Note: the PDK is modified. The flow below ran on IHP SG13G2 with a modified .lib file, in which the cells' delays, pin capacitances and power were randomly rescaled. The results are therefore not those of the original IHP SG13G2. The other PDK files (.lef, .gds, wire RC) are unchanged.

==> src/rtl/pipe_hazard_ctrl.sv <==
// Pipeline interlock / flush sequencer for the 5-stage MIPS core.
// Optional stall_cycles performance counter is built only when HAZARD_STALL_CNT_EN is defined.
module pipe_hazard_ctrl #(
  parameter int MEM_TIMEOUT = 255,
  parameter int CNT_W       = 16
) (
  input  logic             clk,
  input  logic             rst,
  input  logic [4:0]       id_rs,
  input  logic [4:0]       id_rt,
  input  logic             id_uses_rs,
  input  logic             id_uses_rt,
  input  logic [1:0]       id_jump,
  input  logic [4:0]       ex_rd,
  input  logic             ex_mem_read,
  input  logic             ex_reg_write,
  input  logic             ex_branch_taken,
  input  logic             mem_req,
  input  logic             mem_ready,
  output logic             pc_write,
  output logic             ifid_write,
  output logic             ifid_flush,
  output logic             idex_bubble,
  output logic             exmem_hold,
  output logic             mem_timeout,
  output logic [CNT_W-1:0] stall_cycles
);

  typedef enum logic [1:0] {RUN, JR_WAIT, MEM_WAIT} state_t;

  localparam logic [9:0] TMO = 10'(MEM_TIMEOUT);

  state_t     state, state_nxt;
  logic [9:0] timer, timer_nxt;
  logic       mem_wait, match, load_use, jr_load, is_jump;
  logic       pc_w, ifid_w, flush, bubble, hold;

  assign mem_wait = mem_req && !mem_ready;
  assign match    = (ex_rd != 5'd0) &&
                    ((id_uses_rs && (ex_rd == id_rs)) || (id_uses_rt && (ex_rd == id_rt)));
  assign load_use = ex_mem_read && ex_reg_write && match;
  assign jr_load  = (id_jump == 2'b10) && ex_mem_read && (ex_rd == id_rs) && (ex_rd != 5'd0);
  assign is_jump  = (id_jump == 2'b01) || (id_jump == 2'b10);

  always_comb begin
    pc_w      = 1'b1;
    ifid_w    = 1'b1;
    flush     = 1'b0;
    bubble    = 1'b0;
    hold      = 1'b0;
    state_nxt = state;
    timer_nxt = timer;
    case (state)
      RUN: begin
        if (mem_wait) begin
          pc_w      = 1'b0;
          ifid_w    = 1'b0;
          hold      = 1'b1;
          state_nxt = MEM_WAIT;
          timer_nxt = 10'd1;
        end else if (ex_branch_taken) begin
          flush  = 1'b1;
          bubble = 1'b1;
        end else if (load_use) begin
          pc_w   = 1'b0;
          ifid_w = 1'b0;
          bubble = 1'b1;
        end else if (jr_load) begin
          pc_w      = 1'b0;
          ifid_w    = 1'b0;
          bubble    = 1'b1;
          state_nxt = JR_WAIT;
        end else if (is_jump) begin
          flush = 1'b1;
        end
      end
      JR_WAIT: begin
        pc_w   = 1'b0;
        ifid_w = 1'b0;
        if (mem_wait) begin
          hold      = 1'b1;
          state_nxt = MEM_WAIT;
          timer_nxt = 10'd1;
        end else begin
          // second JR stall: load data becomes forwardable from WB next cycle
          bubble    = 1'b1;
          state_nxt = RUN;
        end
      end
      MEM_WAIT: begin
        if (mem_wait) begin
          pc_w   = 1'b0;
          ifid_w = 1'b0;
          hold   = 1'b1;
          if (timer != TMO) timer_nxt = timer + 10'd1;
        end else begin
          // ready, or request withdrawn: either way the access is over
          state_nxt = RUN;
          timer_nxt = 10'd0;
        end
      end
      default: begin
        state_nxt = RUN;
        timer_nxt = 10'd0;
      end
    endcase
  end

  always_ff @(posedge clk or posedge rst) begin
    if (rst) begin
      state       <= RUN;
      timer       <= 10'd0;
      mem_timeout <= 1'b0;
    end else begin
      state <= state_nxt;
      timer <= timer_nxt;
      if (state_nxt == MEM_WAIT && timer_nxt == TMO) mem_timeout <= 1'b1;
    end
  end

  assign pc_write    = rst ? 1'b1 : pc_w;
  assign ifid_write  = rst ? 1'b1 : ifid_w;
  assign ifid_flush  = rst ? 1'b0 : flush;
  assign idex_bubble = rst ? 1'b0 : bubble;
  assign exmem_hold  = rst ? 1'b0 : hold;

`ifdef HAZARD_STALL_CNT_EN
  logic [CNT_W-1:0] stall_cnt;

  always_ff @(posedge clk or posedge rst) begin
    if (rst) stall_cnt <= '0;
    else if (!pc_write) stall_cnt <= stall_cnt + 1'b1;
  end

  assign stall_cycles = stall_cnt;
`else
  assign stall_cycles = '0;
`endif

endmodule

==> config.mk <==
export PLATFORM = ihp-sg13g2
export DESIGN_NAME = pipe_hazard_ctrl
export DESIGN_NICKNAME = d
export VERILOG_FILES = /design/src/rtl/pipe_hazard_ctrl.sv
export SDC_FILE = /design/constraint.sdc
export NUM_CORES = 1
export LEC_CHECK = 0
export ABC_AREA = 1
export BUFFER_PORTS_ARGS = -buffer_cell sg13g2_buf_2
export CORE_MARGIN = 20
export CORE_UTILIZATION = 45
export DETAILED_ROUTE_END_ITERATION = 10
export LIB_FILES = /design/modified/sg13g2_stdcell_typ_1p20V_25C.lib
export PLACE_DENSITY = 0.77
export SLEW_MARGIN = 20
export SYNTH_ARGS = -nofsm -noshare
export SYNTH_HDL_FRONTEND = slang
export SYNTH_SLANG_ARGS = --single-unit
==> constraint.sdc <==
create_clock -name clk -period 0.8 [get_ports clk]
set_input_delay 0.16 -clock clk [delete_from_list [all_inputs] [get_ports clk]]
set_output_delay 0.16 -clock clk [all_outputs]
set_load 0.05 [all_outputs]
==> ihp-sg13g2_excerpts/config.mk <==
# Excerpt of ihp-sg13g2/config.mk
# A value set with ?= is a default, which the design's own settings replace.
export DONT_USE_CELLS += \
sg13g2_lgcp_1 \
sg13g2_sighold \
sg13g2_slgcp_1 \
sg13g2_dfrbp_2
export MIN_ROUTING_LAYER    ?= Metal2
export MAX_ROUTING_LAYER    ?= Metal5
==> ihp-sg13g2_excerpts/tech.lef <==
# Excerpt of ihp-sg13g2/lef/sg13g2_tech.lef
LAYER Metal2
  TYPE ROUTING ;
  DIRECTION VERTICAL ;
  PITCH 0.48 ;
  WIDTH 0.20 ;
END Metal2
LAYER Metal3
  TYPE ROUTING ;
  DIRECTION HORIZONTAL ;
  PITCH 0.42 ;
  WIDTH 0.20 ;
END Metal3
LAYER Metal4
  TYPE ROUTING ;
  DIRECTION VERTICAL ;
  PITCH 0.48 ;
  WIDTH 0.20 ;
END Metal4
LAYER Metal5
  TYPE ROUTING ;
  DIRECTION HORIZONTAL ;
  PITCH 0.42 ;
  WIDTH 0.20 ;
END Metal5
# Excerpt of ihp-sg13g2/lef/sg13g2_stdcell.lef
SITE CoreSite
  CLASS CORE ;
  SIZE 0.48 BY 3.78 ;
END CoreSite
==> ihp-sg13g2_excerpts/setRC.tcl <==
# Excerpt of ihp-sg13g2/setRC.tcl
# kohm/um and pF/um, for estimates until the routed wires are extracted.
set_layer_rc -layer Metal2 -resistance 2.53519E-03 -capacitance 1.69121E-04
set_layer_rc -layer Metal3 -resistance 1.54329E-03 -capacitance 1.82832E-04
set_layer_rc -layer Metal4 -resistance 6.31424E-04 -capacitance 1.66454E-04
set_layer_rc -layer Metal5 -resistance 6.84051E-04 -capacitance 8.57431E-05
set_wire_rc -signal -resistance 2.07259E-03 -capacitance 1.73072E-04
set_wire_rc -clock -resistance 2.48603E-03 -capacitance 1.44812E-04
==> ihp-sg13g2_excerpts/modified/cells.lib <==
/* modified .lib (not the original values) */
/* Excerpt of the modified library that the flow read. It holds, for a selection of cell families,
   the type with the most instances after synthesis of the first run. It also covers part of the
   worst setup path after synthesis of the first run. Delay tables are given for some arcs of that
   path, cut to the rows and columns near its slews and loads. Where several tables fit an arc's
   edges, the slowest sets its delay; tables that set no delay on this path are left out. Further
   tables are examples, with their first few index points only. Everything else is left out. */
/* /design/modified/sg13g2_stdcell_typ_1p20V_25C.lib (modified) */
library (sg13g2_stdcell_typ_1p20V_25C) {
  delay_model : table_lookup;
  capacitive_load_unit (1,pf);
  leakage_power_unit : "1pW";
  time_unit : "1ns";
  voltage_unit : "1V";
  nom_voltage : 1.2;
  power_lut_template (POWER_7x7ds1) {
    variable_1 : input_transition_time;
    variable_2 : total_output_net_capacitance;
  }
  lu_table_template (TIMING_DELAY_7x7ds1) {
    variable_1 : input_net_transition;
    variable_2 : total_output_net_capacitance;
  }
  power_lut_template (passive_POWER_7x1ds1) {
    variable_1 : input_transition_time;
  }
  cell (sg13g2_and3_1) {
    area : 12.7008;
    cell_leakage_power : 71.8644;
    pin (X) {
      direction : "output";
      function : "(A*B*C)";
      max_capacitance : 0.3;
      timing () {
        related_pin : "A";
        timing_sense : positive_unate;
        timing_type : combinational;
        cell_rise (TIMING_DELAY_7x7ds1) {
          index_1 ("0.0186, 0.0966, 0.174");
          index_2 ("0.001, 0.0234");
          values ( \
            "0.0656273, 0.120821", \
            "0.088841, 0.144407", \
            "0.10574, 0.162426" \
          );
        }
      }
    }
    pin (A) {
      direction : "input";
      capacitance : 0.00210465;
      rise_capacitance : 0.00209874;
      fall_capacitance : 0.00211055;
    }
    pin (B) {
      direction : "input";
      capacitance : 0.00208696;
      rise_capacitance : 0.00212192;
      fall_capacitance : 0.002052;
    }
    pin (C) {
      direction : "input";
      capacitance : 0.00209366;
      rise_capacitance : 0.00213859;
      fall_capacitance : 0.00204873;
    }
  }
  cell (sg13g2_buf_1) {
    area : 7.2576;
    cell_leakage_power : 104.801;
    pin (X) {
      direction : "output";
      function : "A";
      max_capacitance : 0.3;
      timing () {
        related_pin : "A";
        timing_sense : positive_unate;
        timing_type : combinational;
        cell_fall (TIMING_DELAY_7x7ds1) {
          index_1 ("0.174, 0.3294");
          index_2 ("0.039, 0.0648");
          values ( \
            "0.13698, 0.176719", \
            "0.158391, 0.198174" \
          );
        }
      }
    }
    pin (A) {
      direction : "input";
      capacitance : 0.00183335;
      rise_capacitance : 0.00185711;
      fall_capacitance : 0.00180958;
    }
  }
  cell (sg13g2_dfrbpq_1) {
    area : 48.9888;
    cell_leakage_power : 280.784;
    pin (Q) {
      direction : "output";
      function : "IQ";
      max_capacitance : 0.3;
      timing () {
        related_pin : "CLK";
        timing_sense : non_unate;
        timing_type : rising_edge;
        cell_rise (TIMING_DELAY_7x7ds1) {
          index_1 ("0.0186, 0.0966");
          index_2 ("0.001, 0.0234");
          values ( \
            "0.0797191, 0.112994", \
            "0.0988803, 0.132448" \
          );
        }
      }
    }
    pin (CLK) {
      direction : "input";
      capacitance : 0.00337901;
      rise_capacitance : 0.00362261;
      fall_capacitance : 0.00309481;
      internal_power () {
        rise_power (passive_POWER_7x1ds1) {
          index_1 ("0.0186, 0.0966");
          values ( \
            "0.0058548, 0.00565007" \
          );
        }
      }
    }
    pin (D) {
      direction : "input";
      capacitance : 0.00173194;
      rise_capacitance : 0.00171963;
      fall_capacitance : 0.00174426;
    }
    pin (RESET_B) {
      direction : "input";
      capacitance : 0.00620573;
      rise_capacitance : 0.00621784;
      fall_capacitance : 0.00619562;
    }
    ff (IQ,IQN) {
      clear : "RESET_B'";
      clocked_on : "CLK";
      next_state : "D";
    }
  }
  cell (sg13g2_inv_1) {
    area : 5.4432;
    cell_leakage_power : 47.8824;
    pin (Y) {
      direction : "output";
      function : "!(A)";
      max_capacitance : 0.3;
      timing () {
        related_pin : "A";
        timing_sense : negative_unate;
        timing_type : combinational;
        cell_fall (TIMING_DELAY_7x7ds1) {
          index_1 ("0.0186, 0.0966, 0.174");
          index_2 ("0.001, 0.0234");
          values ( \
            "0.0139187, 0.0505037", \
            "0.0277789, 0.082495", \
            "0.0352848, 0.106326" \
          );
        }
      }
    }
    pin (A) {
      direction : "input";
      capacitance : 0.00266673;
      rise_capacitance : 0.00271486;
      fall_capacitance : 0.00261861;
    }
  }
  cell (sg13g2_nand2_1) {
    area : 7.2576;
    cell_leakage_power : 43.0602;
    pin (Y) {
      direction : "output";
      function : "!(A*B)";
      max_capacitance : 0.3;
      internal_power () {
        related_pin : "B";
        rise_power (POWER_7x7ds1) {
          index_1 ("0.0186, 0.0966");
          index_2 ("0.001, 0.0234, 0.039");
          values ( \
            "0.00161125, 0.00173311, 0.00171273", \
            "0.00148524, 0.00162067, 0.00162496" \
          );
        }
      }
    }
    pin (A) {
      direction : "input";
      capacitance : 0.00259734;
      rise_capacitance : 0.00263488;
      fall_capacitance : 0.0025598;
    }
    pin (B) {
      direction : "input";
      capacitance : 0.00268031;
      rise_capacitance : 0.00278643;
      fall_capacitance : 0.00257418;
    }
  }
  cell (sg13g2_nand3_1) {
    area : 9.072;
    pin (Y) {
      direction : "output";
      function : "!(A*B*C)";
      max_capacitance : 0.3;
      timing () {
        related_pin : "C";
        timing_sense : negative_unate;
        timing_type : combinational;
        cell_fall (TIMING_DELAY_7x7ds1) {
          index_1 ("0.0186, 0.0966, 0.174");
          index_2 ("0.001, 0.0234");
          values ( \
            "0.0434348, 0.14631", \
            "0.0629986, 0.17006", \
            "0.0759156, 0.190139" \
          );
        }
      }
    }
    pin (A) {
      direction : "input";
      capacitance : 0.00259179;
      rise_capacitance : 0.00262417;
      fall_capacitance : 0.00255942;
    }
    pin (B) {
      direction : "input";
      capacitance : 0.00270854;
      rise_capacitance : 0.00280342;
      fall_capacitance : 0.00261366;
    }
    pin (C) {
      direction : "input";
      capacitance : 0.00268125;
      rise_capacitance : 0.00279023;
      fall_capacitance : 0.00257228;
    }
  }
  cell (sg13g2_nor2_1) {
    area : 7.2576;
    cell_leakage_power : 43.1202;
    pin (Y) {
      direction : "output";
      function : "!(A+B)";
      max_capacitance : 0.3;
    }
    pin (A) {
      direction : "input";
      capacitance : 0.00297987;
      rise_capacitance : 0.00295194;
      fall_capacitance : 0.0030078;
    }
    pin (B) {
      direction : "input";
      capacitance : 0.00286068;
      rise_capacitance : 0.00293291;
      fall_capacitance : 0.00278843;
    }
  }
  cell (sg13g2_nor4_1) {
    area : 10.8864;
    pin (Y) {
      direction : "output";
      function : "!(A+B+C+D)";
      max_capacitance : 0.3;
      timing () {
        related_pin : "D";
        timing_sense : negative_unate;
        timing_type : combinational;
        cell_rise (TIMING_DELAY_7x7ds1) {
          index_1 ("0.0186, 0.0966");
          index_2 ("0.001, 0.0234");
          values ( \
            "0.0498977, 0.238479", \
            "0.0670183, 0.256312" \
          );
        }
      }
    }
    pin (A) {
      direction : "input";
      capacitance : 0.00292701;
      rise_capacitance : 0.00289335;
      fall_capacitance : 0.00296067;
    }
    pin (B) {
      direction : "input";
      capacitance : 0.00294294;
      rise_capacitance : 0.00293399;
      fall_capacitance : 0.00295188;
    }
    pin (C) {
      direction : "input";
      capacitance : 0.00291288;
      rise_capacitance : 0.00292645;
      fall_capacitance : 0.00289931;
    }
    pin (D) {
      direction : "input";
      capacitance : 0.00277594;
      rise_capacitance : 0.00286597;
      fall_capacitance : 0.00268592;
    }
  }
  cell (sg13g2_o21ai_1) {
    area : 9.072;
    cell_leakage_power : 79.7832;
    pin (Y) {
      direction : "output";
      function : "!((A1+A2)*B1)";
      max_capacitance : 0.3;
      timing () {
        related_pin : "A2";
        timing_sense : negative_unate;
        timing_type : combinational;
        cell_rise (TIMING_DELAY_7x7ds1) {
          index_1 ("0.0186, 0.0966, 0.174");
          index_2 ("0.001, 0.0234");
          values ( \
            "0.0292419, 0.108182", \
            "0.0439487, 0.125996", \
            "0.054271, 0.143398" \
          );
        }
      }
      internal_power () {
        related_pin : "B1";
        rise_power (POWER_7x7ds1) {
          index_1 ("0.0186, 0.0966");
          index_2 ("0.001, 0.0234");
          values ( \
            "0.00127734, 0.0016647", \
            "0.00116167, 0.00148667" \
          );
        }
      }
    }
    pin (A1) {
      direction : "input";
      capacitance : 0.00300068;
      rise_capacitance : 0.00308312;
      fall_capacitance : 0.00291824;
    }
    pin (A2) {
      direction : "input";
      capacitance : 0.00297313;
      rise_capacitance : 0.00313951;
      fall_capacitance : 0.00280676;
    }
    pin (B1) {
      direction : "input";
      capacitance : 0.00285657;
      rise_capacitance : 0.00293666;
      fall_capacitance : 0.00277648;
    }
  }
  cell (sg13g2_or3_1) {
    area : 12.7008;
    cell_leakage_power : 71.9346;
    pin (X) {
      direction : "output";
      function : "(A+B+C)";
      max_capacitance : 0.3;
      timing () {
        related_pin : "A";
        timing_sense : positive_unate;
        timing_type : combinational;
        cell_rise (TIMING_DELAY_7x7ds1) {
          index_1 ("0.0186, 0.0966");
          index_2 ("0.001, 0.0234");
          values ( \
            "0.0329238, 0.0674205", \
            "0.0537754, 0.0884733" \
          );
        }
      }
    }
    pin (A) {
      direction : "input";
      capacitance : 0.00321685;
      rise_capacitance : 0.00322996;
      fall_capacitance : 0.00320374;
    }
    pin (B) {
      direction : "input";
      capacitance : 0.00313426;
      rise_capacitance : 0.00317983;
      fall_capacitance : 0.00308869;
    }
    pin (C) {
      direction : "input";
      capacitance : 0.00297982;
      rise_capacitance : 0.00309924;
      fall_capacitance : 0.00286041;
    }
  }
  cell (sg13g2_tielo) {
    area : 7.2576;
    cell_leakage_power : 40.4936;
    pin (L_LO) {
      direction : "output";
      function : "0";
    }
  }
  cell (sg13g2_xnor2_1) {
    area : 14.5152;
    cell_leakage_power : 87.6452;
    pin (Y) {
      direction : "output";
      function : "!(A^B)";
      max_capacitance : 0.3;
      timing () {
        related_pin : "A";
        timing_sense : positive_unate;
        timing_type : combinational;
        when : "B";
        cell_rise (TIMING_DELAY_7x7ds1) {
          index_1 ("0.0186, 0.0966");
          index_2 ("0.001, 0.0234");
          values ( \
            "0.0422964, 0.0817237", \
            "0.0602678, 0.100266" \
          );
        }
      }
    }
    pin (A) {
      direction : "input";
      capacitance : 0.00511583;
      rise_capacitance : 0.00514603;
      fall_capacitance : 0.00508563;
    }
    pin (B) {
      direction : "input";
      capacitance : 0.00463036;
      rise_capacitance : 0.00464975;
      fall_capacitance : 0.00461098;
    }
  }
}
Results with the modified .lib:
# Word-level counts from Yosys, hierarchy flattened
# Cells that the tools add are included.
op_classes:
  addsub: 1
  mux: 34
  n_bitwise: 0
  eq_ne: 9
  n_shift: 0
  div: 0
  magnitude_cmp: 0
  n_mul: 0
  n_reduce_logical: 17
op_table:
  columns: ["cell", "count"]
  rows:
  - ["10-bit 2-to-1 mux", 3]
  - ["1-bit 2-to-1 mux", 21]
  - ["10-bit one-hot mux with 2 select lines", 1]
  - ["2-bit 2-to-1 mux", 6]
  - ["10-bit by 1-bit adder with 10-bit output (second input constant)", 1]
  - ["10-bit by 8-bit equality test with 1-bit output (second input constant)", 1]
  - ["5-bit equality test", 2]
  - ["1-bit logical AND", 10]
  - ["10-bit by 8-bit != test with 1-bit output (second input constant)", 1]
  - ["2-bit equality test (second input constant)", 3]
  - ["2-bit one-hot mux with 3 select lines", 1]
  - ["5-bit nonzero test", 1]
  - ["2-bit by 1-bit equality test with 1-bit output (second input constant)", 2]
  - ["1-bit one-hot mux with 3 select lines", 1]
  - ["3-bit OR reduction", 1]
  - ["2-bit logical NOT", 1]
  - ["1-bit logical OR", 2]
  - ["1-bit one-hot mux with 2 select lines", 1]
  - ["2-bit OR reduction", 1]
  - ["1-bit logical NOT", 1]
totals:
  output_inout_bits: 22
  regBits: 13
  rom_bits: 0
  mem_count: 0
  latch_bits: 0
  word_cells: 64
  ramBits: 0

# Longest topological paths before layout
# Gate-level depths: netlist of the first run.
logic_depth:
  ltp_word: 11
  ltp_mapped: 12
  ltp_nobuf: 12

# Least setup slack after synthesis of the first run
# OpenSTA, ideal clock, no wires.
synth_path:
  kind: "input -> output"
  from: "input port ex_rd[1]"
  to: "output port pc_write"
  arrival_time_ns: 0.900
  path_slack_ns: -0.260
  cell_stages: 11
  cell_sequence: "xnor2_1 nand3_1 nor4_1 inv_1 nor2_1 nand2b_1 nand2_1 inv_1 o21ai_1 nand2b_1 buf_1"
synth_between:
  elab_chain_len: 10
synth_rtl:
  columns: ["element", "line_no", "source"]
  rows:
  - ["start: declaration", "14", "input logic [4:0] ex_rd,"]
  - ["5-bit equality test, on equally long branches", "40, 42", null]
  - ["1-bit logical AND", "40", "((id_uses_rs && (ex_rd == id_rs)) || (id_uses_rt && (ex_rd == id_rt)));"]
  - ["1-bit logical OR", "40", null]
  - ["1-bit logical AND", "39", "assign match = (ex_rd != 5'd0) &&"]
  - ["1-bit logical AND", "41", "assign load_use = ex_mem_read && ex_reg_write && match;"]
  - ["1-bit 2-to-1 mux (*) (3 in a row)", null, null]
  - ["1-bit one-hot mux with 3 select lines (*)", null, null]
  - ["1-bit 2-to-1 mux (*)", null, null]
  - ["end: declaration", "20", "output logic pc_write,"]
# Mark *: on every way between the ends. The rest lies on a longest branch, timed or not.

# Worst setup path in the final report of the first run
layout_path:
  from: "input port ex_rd[0]"
  to: "output port ifid_flush"
layout_between:
  elab_chain_len: 10
layout_rtl:
  columns: ["element", "line_no", "source"]
  rows:
  - ["5-bit equality test, on equally long branches", "40, 42", null]
  - ["1-bit logical AND", "40", null]
  - ["1-bit logical OR", "40", null]
  - ["1-bit logical AND", "39", null]
  - ["1-bit logical AND", "41", null]
  - ["1-bit 2-to-1 mux (*)", "64", "end else if (load_use) begin"]
  - ["1-bit 2-to-1 mux (*)", "61", "end else if (ex_branch_taken) begin"]
  - ["1-bit 2-to-1 mux (*)", "55", "if (mem_wait) begin"]
  - ["1-bit 2-to-1 mux (*)", "53", "case (state)"]
  - ["1-bit 2-to-1 mux (*)", "123", "assign ifid_flush = rst ? 1'b0 : flush;"]
  - ["end: declaration", "22", "output logic ifid_flush,"]
# Marks and branches as above.

# Use of the excerpt's cells after synthesis of the first run
synth_cells_by_type:
  columns: ["cell_type", "count", "total_area_um2"]
  rows:
  - ["o21ai_1", 25, 226.8]
  - ["inv_1", 23, 125.2]
  - ["nand2_1", 20, 145.2]
  - ["buf_1", 17, 123.4]
  - ["dfrbpq_1", 13, 636.9]
  - ["nor2_1", 13, 94.3]
  - ["xnor2_1", 10, 145.2]
  - ["nor4_1", 3, 32.7]
  - ["nand3_1", 3, 27.2]
  - ["and3_1", 1, 12.7]
  - ["or3_1", 1, 12.7]
  - ["tielo", 1, 7.3]
  - ["types not in the excerpt (8)", 31, 332.0]
  - ["total", 161, 1921.4]

# Cell delays on the worst setup path before layout of the first run
# OpenSTA, ideal clock, no wires.
synth_launch:
  kind: "input -> output"
  port_arrival_ns: 0.1600
synth_arcs:
  columns: ["cell_type", "arc", "edges", "in_slew_ns", "output_load_pF", "arc_delay_ns", "t_out_ns"]
  rows:
  - ["xnor2_1", "A->Y", "rise->rise", 0.0000, 0.0028, 0.0412, 0.2012]
  - ["nand3_1", "C->Y", "rise->fall", 0.0301, 0.0027, 0.0541, 0.2553]
  - ["nor4_1", "D->Y", "fall->rise", 0.0373, 0.0027, 0.0685, 0.3237]
  - ["inv_1", "A->Y", "rise->fall", 0.0771, 0.0056, 0.0346, 0.3583]
  - ["nor2_1", "B->Y", "fall->rise", 0.0242, 0.0056, 0.0452, 0.4036]
  - ["nand2b_1", "B->Y", "rise->fall", 0.0461, 0.0026, 0.0403, 0.4438]
  - ["nand2_1", "B->Y", "fall->rise", 0.0251, 0.0058, 0.0325, 0.4764]
  - ["inv_1", "A->Y", "rise->fall", 0.0290, 0.0028, 0.0189, 0.4953]
  - ["o21ai_1", "A2->Y", "fall->rise", 0.0123, 0.0058, 0.0447, 0.5400]
  - ["nand2b_1", "B->Y", "rise->fall", 0.0460, 0.0518, 0.1989, 0.7389]
  - ["buf_1", "A->X", "fall->fall", 0.2274, 0.0500, 0.1613, 0.9002]
synth_capture:
  arrival_time_ns: 0.9002
  required_time_ns: 0.6400
  path_slack_ns: -0.2602

Results with the modified .lib:
==> flow_summary.yaml, run 1 <==
status:
  run_status: "complete, but fails checks"
  failed_checks: "setup timing"
job:
  cap_viol_max_count: 0
yosys:
  synthMuxAreaShare_pct: 0
  compound_cell_area_share_of_the_yosys_netlist_pct: 11.8
  synth_most_common_cell: "o21ai_1"
  synth.yosys.warnings: 1
  synth_area_leaders: "dfrbpq_1, o21ai_1, nand2_1, xnor2_1, inv_1"
  synth_xor_area_share_pct: 11.3
  synth_area_leader_cell: "dfrbpq_1"
  yosysSeqAreaShare_pct: 33.1
  synth.cell_area_um2: 1920
  synth.distinct_cells: 20
  yosysTopAreaCellShare_pct: 33.1
  netlist_instances: 161
  dominant_combinational_cell_family_by_area_after_synthesis: "simple AND/OR/NAND/NOR gates"
  synth_simple_gate_area_share_pct: 28.9
  avgSynthCellArea_um2: 11.9
  synth_flop_cell: "dfrbpq_1"
  synth.cells.most_frequent: "o21ai_1, inv_1, nand2_1"
  yosys_register_bits: 13
global_routing:
  grt_first_pass_wirelength_mm: 7.65
  vias_in_the_first_global_route: 1126
  grt_max_degree: 9
  antenna_violations_before_repair: 0
  global_route_usage_over_all_layers_pct: 6.42
  gr-total-overflow: 0
drt:
  detail_route.drc_violations: 0
  metal3_wire_length_mm: 2.12
  vias: 1170
  drt-vias-per-instance: 5.22
  routed_wirelength_mm: 5.08
  firstDrtPassIters: 4
  routedLengthmetal2_mm: 2.81
  detailed_route_iter0_violations: 93
  ant_nets: 0
  dr_wl_metal4_um: 150
  wl_per_cell_um: 22.7
cells_and_area:
  stdcell_area_um2: 2680
  fraction_of_layout_cells_with_a_size_suffix_above_1_pct: 28.1
  nNetsFinal: 251
  syn_to_final_growth_pct: 39.6
  n_antenna_cell: 0
place:
  port-buffer-count: 31
  post-dp-hpwl_mm: 3.84
  dpl-instance-area_um2: 2350
  pre_cts_slack_ps: -165
  gp_congestion: 0.604
sta:
  achievable-frequency_ghz: 1.00
  fin_worst_skew_ps: 1.86
  final-hold-violation-count: 0
  timing.final.ws_setup_ps: -195
  setup_violating_endpoint_count_in_the_final_report: 4
  fanout_violations: 0
  min_period_over_period_pct: 124
  timing.setup.tns_ps: -721
  worst-slew-pin-transition_ps: 171
  final_max_slew_viol_count: 0
  slew-limit-headroom_pct: 93.2
  grt_setup_unrepaired: "yes"
  post-route-min-period_ps: 995
die:
  floorplan.die_area_um2: 11100
  design.portCount: 48
  design.core.area_um2: 3920
  initial_util_pct: 49.0
  die_height_um: 105
  num_rows: 16
  tapCellCount: 0
  die_w_um: 105
setup_path:
  critical-path-top-delay-family: "simple AND/OR/NAND/NOR gates"
  regToRegStartpoint: "timer[0]"
  critPathRequiredTime_ps: 640
  startpoint: "ex_rd[0]"
  cp_slowest_stage_delay_ps: 110
  startpoint_type: "primary input"
  critPathSlowestCell: "nand3_1"
  critical_path.max_fanout: 2
  critPathArrivalTime_ps: 840
  setup.reg_to_reg.worst_slack_ps: 30
  worst_path_most_repeated_cell: "inv_2"
  critPathKind: "in2out"
  path_cells: "buf_16 -> xnor2_1 -> nand3_1 -> nor4_2 -> inv_2 -> nor2_2 -> nand2b_1 -> nand2_2 -> inv_2 -> o21ai_1 -> buf_1 -> nor3_2 -> buf_8"
  critical_path.endpoint_type: "primary output"
  timing.critical_path.buf_inv: 5
worst_hold_path:
  worstHoldPathType: "reg2reg"
  min_from: "mem_timeout"
power:
  seqPwrFrac_pct: 45.1
  pwr-share-comb_pct: 30.5
  pwr_total_mw: 1.06
  power.ir.vdd_worst_mv: 4.05
  pwr_density_cell_nw_per_um2: 394
  power.clock.fraction_pct: 24.4
  power.switching_fraction_pct: 34.8
  internal-power_mw: 0.688
  net-switching-power_mw: 0.368
  leakage_power_nw: 69.3
cts:
  clock_tree_from_tritoncts: "done"
  hold_buffers: 0
  tritoncts.num_buffers: 3
  clock_tree.htree_level_count: 1
  clk_pin_slew_worst_paths_ps: 60
  clk_root_buffer_cell: "buf_2"
  cts_sinks: 13
  worstSkewPairLatency_ps: 120
  cts.path.max_buffers: 2
-- cells in the final DEF, fill, tap and decap left out, types with 5 or more instances in the layout --
master,n
buf_2,31
o21ai_1,25
buf_1,24
inv_1,20
nand2_1,18
tielo,16
nor2_1,12
xnor2_1,10
dfrbpq_1,10
inv_2,7
buf_8,7
nor2b_1,6
xor2_1,5
-- logic make-up (layout without fill, tap and decap cells) --
logic type	Yosys count	count (layout)
simple gates	63	63
buf+inv	44	92
compound gates	25	25
xor+xnor	15	15
flops	13	13
other cells	1	16
-- power groups by stage --
stage               Sequential [mW]  Combinational, mW  Clock [mW]
global route                  0.476              0.347       0.287
CTS                           0.474              0.297       0.270
floorplan                     0.480              0.188           0
finish                        0.476              0.322       0.258
detailed placement            0.482              0.262           0
global placement              0.481              0.253           0
-- area by class of cell --
cell class / instances / area [µm²]
tie: 16 / 116
timing repair buffer: 61 / 684
clock buffer: 4 / 41.7
inverter: 27 / 160
fill: 186 / 1240
multi-input combinational: 103 / 1040
sequential: 13 / 642
-- flip-flops by register name, summed over array words and instances (netlist names) --
name         count
state            2
timer           10
mem_timeout      1
-- through the flow --
stage	utilization (%)	std cells	hold WS [ps]
after floorplan	-	176	144
after global placement	59.9	211	138
after detailed placement	59.9	211	140
after CTS	65.7	219	147
after global routing	68.4	224	146
final	68.4	224	149
-- final timing paths --
check | end | depth (start not counted)
min in group asynchronous | timer[4] | 3
worst max register to register | mem_timeout | 11
worst min-delay path | mem_timeout | 2
worst min register to register | mem_timeout | 2
max in group asynchronous | timer[5] | 4
worst max-delay path | ifid_flush | 13
-- metal layers --
layer	vias to the layer above	global-route usage, %	share of wire [%]
Metal1	610	-	-
Metal2	518	16.9	55
Metal3	42	9.76	42
Metal4	0	0	3.0
Metal5	-	0	0
-- timing repair --
item / 4_1_cts / 5_1_grt
pin swaps: 6 / 8
setup buffers: 4 / 5
setup endpoints to repair: 5 / 5
gates resized for setup: 15 / 16
-- worst reg2reg max path: stages (launching register included) --
cell and delay, ps:
dfrbpq_2 110, nand2_2 50, nor3_2 70, nand4_1 110, nor3_2 80, buf_8 70
o21ai_1 30, o21ai_1 30, nand2_1 40, nor2b_1 40, nand2_1 40, o21ai_1 40
No activity file was read; power rests on OpenSTA's default activity.
==> run 2: changes to the inputs <==
Settings changed: ABC_AREA 1 to not set, PLACE_DENSITY 0.77 to 0.76, SLEW_MARGIN 20 to 0.
Results with the modified .lib:
==> flow_summary.yaml, run 2 <==
status:
  run_status: "complete, but fails checks"
  failed_checks: "setup timing"
cells_and_area:
  layout.cells.most_common_list: "buf_2, buf_1, o21ai_1"
  largest_reg_flops: 10
  post_layout_nonfiller_instances: 197
  regMostFlops: "timer"
  syn_to_final_growth_pct: 31.9
  registers_with_the_highest_flip_flop_counts: "timer x10, state x2, mem_timeout x1"
  seq_area_um2: 637
  final_common_cell: "buf_2"
  fraction_of_layout_cells_with_a_size_suffix_above_1_pct: 24.4
  multiInputGateArea_um2: 1100
  fillcell_total: 199
  n_antenna_cell: 0
  stdcell_area_um2: 2580
  nNetsFinal: 224
setup_path:
  cp_slowest_stage_delay_ps: 120
  worst_path_most_repeated_cell: "nand3_1"
  timing.critical_path.buf_inv: 2
  worst-r2r-cell-count: 6
  critPathSlowestCell: "nor4_2"
  critical_path.max_fanout: 2
  critical_path.endpoint_type: "primary output"
  path_depth: 8
  path_cells: "buf_16 -> xnor2_1 -> nand3_1 -> nor4_2 -> nand2b_1 -> nand3_1 -> and3_2 -> buf_8"
  startpoint_type: "primary input"
  critPathRequiredTime_ps: 640
  critPathKind: "in2out"
  critical-path-top-delay-family: "simple AND/OR/NAND/NOR gates"
  critPathArrivalTime_ps: 780
place:
  dp.cells: 190
  gp_congestion: 0.597
  dpl-instance-area_um2: 2290
  port-buffer-count: 31
  pre_cts_slack_ps: -152
  post-dp-hpwl_mm: 3.72
power:
  pwr_density_cell_nw_per_um2: 406
  leakage_power_nw: 73.6
  power.ir.vdd_worst_mv: 2.10
cts:
  clk_pin_slew_worst_paths_ps: 60
  tritoncts.num_buffers: 3
  worstSkewPairLatency_ps: 120
  hold_buffers: 0
  cts.path.max_buffers: 2
  clock_tree_from_tritoncts: "done"
  clock_tree.htree_level_count: 1
  clk_root_buffer_cell: "buf_2"
  cts_sinks: 13
die:
  design.core.area_um2: 3950
  tapCellCount: 0
  die_height_um: 106
  design.portCount: 48
  die_w_um: 106
  floorplan.die_area_um2: 11200
  initial_util_pct: 49.5
  num_rows: 16
yosys:
  yosysSeqAreaShare_pct: 32.6
  synth.cells.most_frequent: "buf_1, o21ai_1, dfrbpq_1"
  synth.distinct_cells: 32
  netlist_instances: 148
  synth_most_common_cell: "buf_1"
  yosys_register_bits: 13
  yosysTopAreaCellShare_pct: 32.6
  avgSynthCellArea_um2: 13.2
  synth.cell_area_um2: 1950
  synth_area_leader_cell: "dfrbpq_1"
  synth_flop_cell: "dfrbpq_1"
  synth_area_leaders: "dfrbpq_1, o21ai_1, buf_1, xnor2_1, a21oi_1"
  synth.yosys.warnings: 1
drt:
  detail_route.drc_violations: 0
  detailed_route_iter0_violations: 120
  routed_wirelength_mm: 5.09
  ant_nets: 0
  firstDrtPassIters: 4
  vias: 1172
  wl_per_cell_um: 25.9
  drt-vias-per-instance: 5.95
worst_hold_path:
  worst_hold_path.num_cells: 1
  worstHoldPathType: "reg2reg"
sta:
  grt_setup_unrepaired: "yes"
  worst-slew-pin-transition_ps: 156
  achievable-frequency_ghz: 1.06
  fanout_violations: 0
  post-route-min-period_ps: 944
  final-hold-violation-count: 0
  min_period_over_period_pct: 118
  slew-limit-headroom_pct: 93.8
  whs_ps: 156
  timing.final.ws_setup_ps: -144
  fin_worst_skew_ps: 3.16
  setup_violating_endpoint_count_in_the_final_report: 4
  final_max_slew_viol_count: 0
global_routing:
  grt_first_pass_wirelength_mm: 7.73
  global_route_usage_over_all_layers_pct: 6.51
  grt_most_used_layer: "Metal2"
  global_route.usage.metal2_pct: 16.5
  grt_max_degree: 9
  antenna_violations_before_repair: 0
  gr-total-overflow: 0
  grt.metal4_usage_pct: 0.710
  vias_in_the_first_global_route: 1168
  grt_util_metal3_pct: 9.85
job:
  cap_viol_max_count: 0
[run 2: cells by family (layout without fill, tap and decap cells)]
family	count (synthesis)	in the layout	share of synthesized area, %
AND/OR/NAND/NOR	51	51	25.5
flip-flops	13	13	32.6
XOR/XNOR	12	12	8.91
buffers and inverters	32	66	12.4
other	1	16	0.371
AO/OA/AOI/OAI	39	39	20.1
[run 2: power breakdown]
part | internal, mW | total (mW) | switching (mW)
combinational | 0.117 | 0.317 | 0.200
clock | 0.105 | 0.250 | 0.145
sequential | 0.471 | 0.481 | 0.0103
total | 0.693 | 1.05 | 0.355
[run 2: layer usage]
layer,up-vias,wire length (µm)
Metal5,-,0
Metal4,0,296
Metal3,50,2220
Metal2,530,2580
Metal1,592,-
[run 2: final cells by class]
| cell class | instances | area share, % |
|---|---|---|
| multi-input cells | 102 | 42.6 |
| repair buffers | 53 | 24.7 |
| tie cells | 16 | 4.50 |
| flip-flops and latches | 13 | 24.7 |
| clock buffers | 4 | 1.62 |
| inverters | 9 | 1.90 |
[run 2: timing repair]
action | CTS | global route
setup endpoints to repair | 4 | 6
resized for setup | 18 | 4
gates cloned | 0 | 0
pin swaps | 12 | 5
setup buffers | 2 | 1
[run 2: metrics by stage]
stage	setup TNS [ps]	power, mW	utilization [%]
4_1_cts	-186	1.03	64.2
2_1_floorplan	-371	0.671	-
3_5_place_dp	-493	0.745	58.0
5_1_grt	-646	1.10	65.3
3_3_place_gp	-280	0.737	58.0
6_report	-535	1.05	65.3
[run 2: worst paths after layout]
| kind | start | end | slack, ps |
|---|---|---|---|
| max | id_rs[4] | idex_bubble | -140 |
| min | timer[9] | timer[9] | 160 |
| max reg2reg | timer[2] | mem_timeout | 60 |
| min reg2reg | timer[9] | timer[9] | 160 |
| max in group asynchronous | rst | timer[8] | 430 |
| min in group asynchronous | rst | state[1] | 340 |
==> run 3: changes to the inputs <==
Settings changed: REMOVE_ABC_BUFFERS set to 1.
Results with the modified .lib:
==> flow_summary.yaml, run 3 (synthesis results as in run 2) <==
status:
  run_status: "complete, but fails checks"
  failed_checks: "setup timing"
drt:
  vias: 1107
  detailed_route_iter0_violations: 88
  detail_route.drc_violations: 0
  wl_per_cell_um: 24.8
  drt-vias-per-instance: 5.65
  routed_wirelength_mm: 4.86
  firstDrtPassIters: 4
  ant_nets: 0
die:
  initial_util_pct: 49.5
  design.portCount: 48
  floorplan.die_area_um2: 11200
  die_height_um: 106
  tapCellCount: 0
  design.core.area_um2: 3950
  num_rows: 16
  die_w_um: 106
cells_and_area:
  syn_to_final_growth_pct: 29.6
  multiInputGateArea_um2: 1100
  n_antenna_cell: 0
  nNetsFinal: 223
  stdcell_area_um2: 2530
  post-route-util_pct: 64.2
  final_common_cell: "buf_2"
  layout.cells.most_common_list: "buf_2, buf_1, o21ai_1"
  registers_with_the_highest_flip_flop_counts: "timer x10, state x2, mem_timeout x1"
  fraction_of_layout_cells_with_a_size_suffix_above_1_pct: 23.0
  regMostFlops: "timer"
  fillcell_total: 207
  post_layout_nonfiller_instances: 196
  largest_reg_flops: 10
  seq_area_um2: 637
cts:
  cts_sinks: 13
  cts.path.max_buffers: 2
  clock_tree.htree_level_count: 1
  hold_buffers: 0
  clk_pin_slew_worst_paths_ps: 60
  clock_tree_from_tritoncts: "done"
  clk_root_buffer_cell: "buf_2"
  tritoncts.num_buffers: 3
  worstSkewPairLatency_ps: 120
sta:
  grt_setup_unrepaired: "yes"
  final-hold-violation-count: 0
  min_period_over_period_pct: 110
  whs_ps: 163
  post-route-min-period_ps: 882
  achievable-frequency_ghz: 1.13
  slew-limit-headroom_pct: 93.7
  final_max_slew_viol_count: 0
  worst-slew-pin-transition_ps: 157
  fin_worst_skew_ps: 4.38
  timing.final.ws_setup_ps: -82.1
  setup_violating_endpoint_count_in_the_final_report: 4
  timing.setup.tns_ps: -312
  fanout_violations: 0
global_routing:
  grt_first_pass_wirelength_mm: 7.18
  vias_in_the_first_global_route: 1128
  grt_max_degree: 9
  antenna_violations_before_repair: 0
  gr-total-overflow: 0
  global_route_usage_over_all_layers_pct: 5.95
setup_path:
  startpoint_type: "primary input"
  critPathArrivalTime_ps: 720
  critical_path.endpoint_type: "primary output"
  critPathRequiredTime_ps: 640
  critPathKind: "in2out"
  critical-path-top-delay-family: "simple AND/OR/NAND/NOR gates"
  path_cells: "buf_16 -> or4_1 -> o21ai_1 -> nor4_2 -> nand2b_1 -> nand2_2 -> a22oi_1 -> buf_4"
  critPathSlowestCell: "buf_4"
  cp_slowest_stage_delay_ps: 110
  critical_path.max_fanout: 3
  timing.critical_path.buf_inv: 2
power:
  power.ir.vdd_worst_mv: 4.75
  pwr_density_cell_nw_per_um2: 408
  pwr_total_mw: 1.03
  leakage_power_nw: 73.9
place:
  gp_congestion: 0.629
  post-dp-hpwl_mm: 3.80
  pre_cts_slack_ps: -109
  dp.cells: 190
  dpl-instance-area_um2: 2290
  port-buffer-count: 31
job:
  cap_viol_max_count: 0
worst_hold_path:
  worstHoldPathType: "reg2reg"
## run 3: cell count changes in the layout (fill, tap and decap cells not counted), sizes merged
cell | previous run | this run
buf | 57 | 56
## run 3: what timing repair did
item                                    in CTS  in global routing
setup buffers                                1                  1
gates resized for setup                     15                  4
pin swaps                                    9                  2
endpoints found under the setup margin       4                  4
## run 3: worst register-to-register path, stage by stage, from the launching register on
cell	delay, ps
dfrbpq_1	120
and3_1	120
and2_1	100
buf_1	100
nand3_1	80
a21oi_1	80
nand2b_1	60
o21ai_1	20
## run 3: layout make-up
type / count / share of cell area, %
timing repair buffer: 52 / 23.4
tie: 16 / 4.58
sequential: 13 / 25.1
multi-input combinational: 102 / 43.3
inverter: 9 / 1.93
clock buffer: 4 / 1.65
## run 3: layer usage
metal	part of all wire (%)	routed length, µm	global-route usage (%)
Metal2	49	2370	14.1
Metal4	3.7	181	0.399
Metal3	47	2300	9.85
Metal5	0	0	0
## run 3: report_power, final
group	switching, mW	internal, mW
clock	0.143	0.105
combinational	0.195	0.110
sequential	0.0119	0.471
total	0.349	0.685
## run 3: path summary, 6_finish.rpt
path	startpoint	endpoint	slack [ps]	cells past startpoint
setup / recovery	ex_rd[4]	ifid_write	-80	8
hold / removal	timer[8]	timer[8]	160	1
setup reg to reg	timer[0]	timer[9]	70	7
hold reg to reg	timer[8]	timer[8]	160	1
max in group asynchronous	rst	timer[3]	440	3
min in group asynchronous	rst	state[1]	330	3
